### src/rtl/insn_queue.sv
// Instruction queue between decode and issue: a circular buffer that accepts
// up to two decoded entries per cycle and presents a four-entry head window
// from which the issue stage retires one to four entries per cycle.

package iq_pkg;
  typedef struct packed {
    logic [7:0]  id;
    logic [31:0] pc;
  } iq_entry_t;
endpackage

module insn_queue
  import iq_pkg::*;
#(
  parameter int DEPTH = 16
) (
  input  logic       clock,
  input  logic       reset,
  input  logic       flush,
  input  logic [1:0] enq_valid,
  input  iq_entry_t  enq_insn [2],
  output logic       enq_ready,
  input  logic       ext_enable,
  input  logic [1:0] ext_consumed,
  output logic [3:0] ext_valid,
  output iq_entry_t  insns [4],
  output logic       empty
);

  localparam int AW = $clog2(DEPTH);
  localparam int CW = AW + 1;

  typedef logic [AW-1:0] ptr_t;
  typedef logic [CW-1:0] cnt_t;

  ptr_t      head_q, head_d;
  ptr_t      tail_q, tail_d;
  cnt_t      count_q, count_d;
  iq_entry_t mem_q [DEPTH];

  logic [2:0] npop;
  logic [1:0] npush;
  logic       wr_en0, wr_en1;
  ptr_t       wr_addr0, wr_addr1;
  iq_entry_t  wr_data0, wr_data1;

  // Head window and status flags, driven from registers only.
  always_comb begin
    enq_ready = (count_q <= cnt_t'(DEPTH - 2));
    empty     = (count_q == '0);
    for (int i = 0; i < 4; i++) begin
      ext_valid[i] = (count_q > cnt_t'(i));
      insns[i]     = mem_q[head_q + ptr_t'(i)];
    end
  end

  // Next pointers/count plus the two packed write ports for this cycle.
  always_comb begin
    // NOTE: every signal this block writes gets a default first, so no path
    // leaves one unassigned and no latch can be inferred.
    head_d   = head_q;
    tail_d   = tail_q;
    count_d  = count_q;
    npop     = '0;
    npush    = '0;
    wr_en0   = 1'b0;
    wr_en1   = 1'b0;
    wr_addr0 = tail_q;
    wr_addr1 = tail_q + ptr_t'(1);
    wr_data0 = enq_valid[0] ? enq_insn[0] : enq_insn[1];
    wr_data1 = enq_insn[1];

    if (reset || flush) begin
      head_d  = '0;
      tail_d  = '0;
      count_d = '0;
    end else begin
      // Over-requests are clamped to what is actually held.
      if (ext_enable) begin
        if (cnt_t'(ext_consumed) + cnt_t'(1) > count_q) begin
          npop = 3'(count_q);
        end else begin
          npop = 3'(ext_consumed) + 3'd1;
        end
      end
      // Valid slots are packed: the oldest valid one always lands at tail.
      if (enq_ready) begin
        npush  = 2'(enq_valid[0]) + 2'(enq_valid[1]);
        wr_en0 = |enq_valid;
        wr_en1 = &enq_valid;
      end
      head_d  = head_q + ptr_t'(npop);
      tail_d  = tail_q + ptr_t'(npush);
      count_d = count_q + cnt_t'(npush) - cnt_t'(npop);
    end
  end

  // Pointer and occupancy registers with synchronous reset.
  always_ff @(posedge clock) begin
    // NOTE: state registers use non-blocking assignment so every flop samples
    // pre-edge values regardless of statement order.
    if (reset) begin
      head_q  <= '0;
      tail_q  <= '0;
      count_q <= '0;
    end else begin
      head_q  <= head_d;
      tail_q  <= tail_d;
      count_q <= count_d;
    end
  end

  // Entry storage: the two write addresses are always distinct.
  always_ff @(posedge clock) begin
    // NOTE: storage is deliberately not reset; stale contents are never
    // visible because ext_valid is derived from count alone.
    if (wr_en0) mem_q[wr_addr0] <= wr_data0;
    if (wr_en1) mem_q[wr_addr1] <= wr_data1;
  end

  // Issue must never ask to retire more entries than are queued.
  a_no_overpop : assert property (
    @(posedge clock) disable iff (reset || flush)
    !(ext_enable && (cnt_t'(ext_consumed) + cnt_t'(1) > count_q))
  ) else $warning("insn_queue: retire of %0d requested with %0d queued, clamped",
                  ext_consumed + 3'd1, count_q);

endmodule
### config.mk
export PLATFORM = ihp-sg13g2
export DESIGN_NAME = insn_queue
export DESIGN_NICKNAME = d
export VERILOG_FILES = /design/src/rtl/insn_queue.sv
export SDC_FILE = /design/constraint.sdc
export NUM_CORES = 2
export LEC_CHECK = 0
export ABC_AREA = 1
export BUFFER_PORTS_ARGS = -buffer_cell sg13g2_buf_4
export CORE_MARGIN = 35
export CORE_UTILIZATION = 45
export DETAILED_ROUTE_END_ITERATION = 8
export GPL_TIMING_DRIVEN = 0
export PLACE_DENSITY_LB_ADDON = 0.12
export SLEW_MARGIN = 5
export SYNTH_ARGS = -nofsm -noshare
export SYNTH_HDL_FRONTEND = slang
export SYNTH_SLANG_ARGS = --single-unit
### constraint.sdc
create_clock -name clock -period 2.9 [get_ports clock]
set_clock_uncertainty 0.2 [all_clocks]
set_input_delay 0.435 -clock clock [delete_from_list [all_inputs] [get_ports clock]]
set_output_delay 0.435 -clock clock [all_outputs]
set_load 0.02 [all_outputs]
* Word level (Yosys, flattened, before mapping)
Memories as Yosys holds them, arrays and structs flattened. A register that Yosys moved wholly into a read port is not among the register bits.
Index checks and enable logic that the tools add are counted.
** Operators by class
- Add/sub/neg operators :: 11
- $lt $le $gt $ge :: 6
- Mux-type cells :: 15
- Reductions and logical operators :: 5
** Operators with widths (number)
- two-way mux 40 bit :: 1
- greater-than comparator 5 x 1 -> 1 bit (second input constant) :: 2
- greater-than comparator 5 x 2 -> 1 bit (second input constant) :: 2
- two-way mux 3 bit :: 3
- adder 4 x 1 -> 4 bit (second input constant) :: 2
- adder 4 x 2 -> 4 bit (second input constant) :: 2
- two-way mux 1 bit :: 8
- adder 2 x 1 -> 3 bit (second input constant) :: 2
- adder 5 x 2 -> 5 bit :: 1
- greater-than comparator 3 x 5 -> 1 bit :: 1
- <= comparator 5 x 4 -> 1 bit (second input constant) :: 1
- zero test 5 bit :: 1
- subtractor 5 x 3 -> 5 bit :: 1
- adder 4 x 2 -> 4 bit :: 1
- adder 4 x 3 -> 4 bit :: 1
- two-way mux 2 bit :: 2
- two-way mux 4 bit :: 1
- OR reduction 2 bit :: 2
- adder 1 x 1 -> 2 bit :: 1
- AND reduction 2 bit :: 1
- logical OR 1 bit :: 1
** Storage, ports and cells
- Register bits :: 13
- Memory bits (writable) :: 640
- Bits of input ports :: 88
- Output and inout bits :: 166
- Logic and storage cells :: 41
- Memories kept :: 1
** Memories
- mem_q :: depth 16, width 40, rd ports 4, clocked after Yosys merged registers in 1, wr ports 2, line 39 : iq_entry_t mem_q [DEPTH];

* Logic depth before layout (Yosys ltp)
- Depth in word-level cells :: 7
- Depth in mapped cells :: 19

* Least setup slack after synthesis
No wires, ideal clock.
- Path type :: reg-to-output
- From :: register head_q[2]
- To :: output port insns[108] in the netlist's numbering
- Data arrival time :: 1.316 ns
- Required time :: 2.265 ns
- Path slack :: 0.949 ns
- Stages on the path, launching flop included :: 15
- Path through :: dfrbpq_1 > buf_8 > nand2_1 > buf_4 > inv_2 > nor2_1 > nor2_1 > buf_4 > nand2_1 > nand2_1 > buf_4 > buf_4 > buf_2 > o21ai_1 > o21ai_1
** RTL lines
- start, declared :: line 36 : ptr_t head_q, head_d;
- start signal, assigned :: line 103 : head_q <= '0;
- start signal, assigned :: line 107 : head_q <= head_d;
- end, declared :: line 26 : output iq_entry_t insns [4],

==> results.yml <==
drt:
  drc: 3193
  postRouteAntennaNets: 0
  drt-total-wl_microns: 574000
  wl_per_cell_microns: 67.2
  metal2_length_microns: 169000
  vias_per_cell: 8.57
  via_count: 73218
  wl_metal4_microns: 135000
  metal3_length_microns: 202000
  drt_pre_antenna_iters: 9
  drtIter0Drc: 17248
timing:
  setup_tns_ps: -11550
  setup_viol: 158
  fin_hold_ws_ps: 109
  max_freq_ghz: 0.305
  slew_headroom_pct: 68.1
  rsz0062_at_grt: "true"
  final.min_clock_period_ps: 3280
  drv_slew: 0
  drv_fanout: 1
  period_share_pct: 113
  finalHoldViolations: 0
  setup_slack_ps: -377
  worst_slew_pin_slew_ps: 800
layout:
  fin_cells: 8543
  final_common_cell: "o21ai_1"
  area.growth.synth_to_final_pct: 33.5
  postLayoutCellArea_sq_um: 113000
  drive_gt1_share_pct: 15.9
  n_fill_cell: 10082
  layout_common_cells: "o21ai_1 (1287), nand2_1 (1243), inv_1 (740), buf_1 (708), a22oi_1 (687)"
  num_antenna_cells: 0
  nets: 8618
grt:
  antenna_found_initial: 1
  grt_max_degree: 17
  overflow: 0
  grt_first_pass_wirelength_microns: 693000
  grtUsageTotal_pct: 27.6
  grt_pass1_vias: 60140
cts:
  clk_pin_slew_ps: 30
  insertion_delay_ps: 400
  cts.path.max_buffers: 3
  cts_tree: "done"
  root_buffer: "buf_16"
  cts.sinks: 653
  htreeDepth: 4
  postCtsHoldBufs: 0
  cts_buffers: 99
setup_path:
  end_kind: "primary output"
  cp_max_fo: 8
  start_kind: "flop"
  worstSetupPathType: "flop to primary output"
  cp.arrival_ps: 2640
  required_ps: 2270
min_path:
  hold_class: "flop to flop"
run:
  drv_cap: 0
synth:
  ys.warnings.count: 1
  yosysUniqueCellTypes: 34
  syn_area_sq_um: 84600
  synthCells: 6759
  synth_seq_cells: 653
  avgSynthCellArea_sq_um: 12.5
  ys_seq_area_share_pct: 37.8
placed_design:
  placed_cells: 8259
  place.gp.congestion: 0.907
  io_buffers: 211
  place.detailed.hpwl_microns: 484000
  place_area_sq_um: 97000
power_and_ir_drop:
  p_leak_nw: 5340
  finalPower_mw: 31.3
  power_density_nw_per_um2: 277
  peakVddDrop_mv: 12.6
floorplan:
  start_util_pct: 45.7
  rows: 113
  taps: 0
  die_w_microns: 504
  coreArea_sq_um: 185000
  die_h_microns: 504
  die_area_sq_um: 254000
  io_pins: 254
outcome:
  violations: "DRC, fanout limit, setup timing"
  status: "finished, violations left"
==> critical path, stage by stage, from the launching register on <==
cell      delay [ps]
dfrbpq_2         200
buf_16            90
buf_16            90
buf_16            80
buf_16            80
buf_16            80
buf_1            230
o21ai_1          390
nand2_1          110
nand2_1           60
a221oi_1          50
a22oi_1          430
buf_4            250
==> state kept, by name, summed over array words and instances, names as in the netlist <==
name and count:
count_q 5, head_q 4, mem_q 640, tail_q 4
==> cell type report <==
type                       instances  area [sq um]  share of cell area (%)
buffer                           750          9700                    8.59
clock buffer                     114          5150                    4.56
inverter                         767          4280                    3.79
multi-input combinational       4578         42200                    37.4
sequential                       653         32000                    28.3
tie                              653          4740                    4.19
timing repair buffer            1028         14900                    13.2
==> power breakdown <==
group	switching, mW	internal [mW]
Clock	2.94	5.67
Sequential	0.489	12.7
Combinational	6.44	3.08
Total	9.87	21.4
==> repair_timing <==
item | 4_1_cts | 5_1_grt
setup endpoints to repair | 259 | 212
setup buffers | 106 | 75
resized for setup | 1212 | 277
pin swaps | 158 | 131
==> layer usage <==
layer	track usage (%)	vias to the layer above	share of wire, %
Metal4	19.4	5075	23
Metal3	38.9	9141	35
Metal2	46.0	32345	29
Metal1	-	26657	-
Metal5	7.87	-	12
==> synthesized netlist by cell type (all sizes together) <==
cell type | n | area, sq um
nand3 | 222 | 2010
dfrbpq | 653 | 32000
mux2 | 7 | 127
and2 | 71 | 644
tiehi | 1 | 7.26
a221oi | 193 | 2800
nor3 | 56 | 508
a22oi | 687 | 7450
buf | 760 | 6770
nor2 | 166 | 1240
nor2b | 13 | 140
o21ai | 1287 | 11700
xnor2 | 5 | 72.6
xor2 | 2 | 29.0
inv | 767 | 4220
and4 | 1 | 14.5
nand2b | 78 | 713
nor4 | 6 | 65.3
and3 | 16 | 203
a21oi | 453 | 4120
nand2 | 1272 | 9270
a21o | 29 | 368
nand4 | 12 | 131
or2 | 2 | 18.1
==> cells by family after synthesis <==
group / count (synthesis) / synth area share (%)
muxes: 7 / 0.150
buffers and inverters: 1527 / 13.0
AOI/OAI and AO/OA: 2649 / 31.2
DFF: 653 / 37.8
and+or+nand+nor: 1915 / 17.7
xor gates and xnor gates: 7 / 0.120
other: 1 / 0.00858
==> final timing paths <==
check                         start                 endpoint  slack (ps)  depth (start not counted)
max            head_q[0]$_SDFF_PP0_               insns[141]        -380                         12
min          mem_q[6][15]$_DFFE_PP_   mem_q[6][15]$_DFFE_PP_         110                          2
max reg2reg    tail_q[1]$_SDFF_PP0_  mem_q[10][32]$_DFFE_PP_        -110                         15
min reg2reg  mem_q[6][15]$_DFFE_PP_   mem_q[6][15]$_DFFE_PP_         110                          2
==> metrics by stage <==
step	utilization, %	setup slack (ps)
2_1_floorplan	-	949
3_3_place_gp	49.9	-367
3_5_place_dp	52.4	-1130
4_1_cts	59.6	-52.5
5_1_grt	61.0	-252
6_report	61.0	-377
No activity file was read; power rests on OpenSTA's default activity.
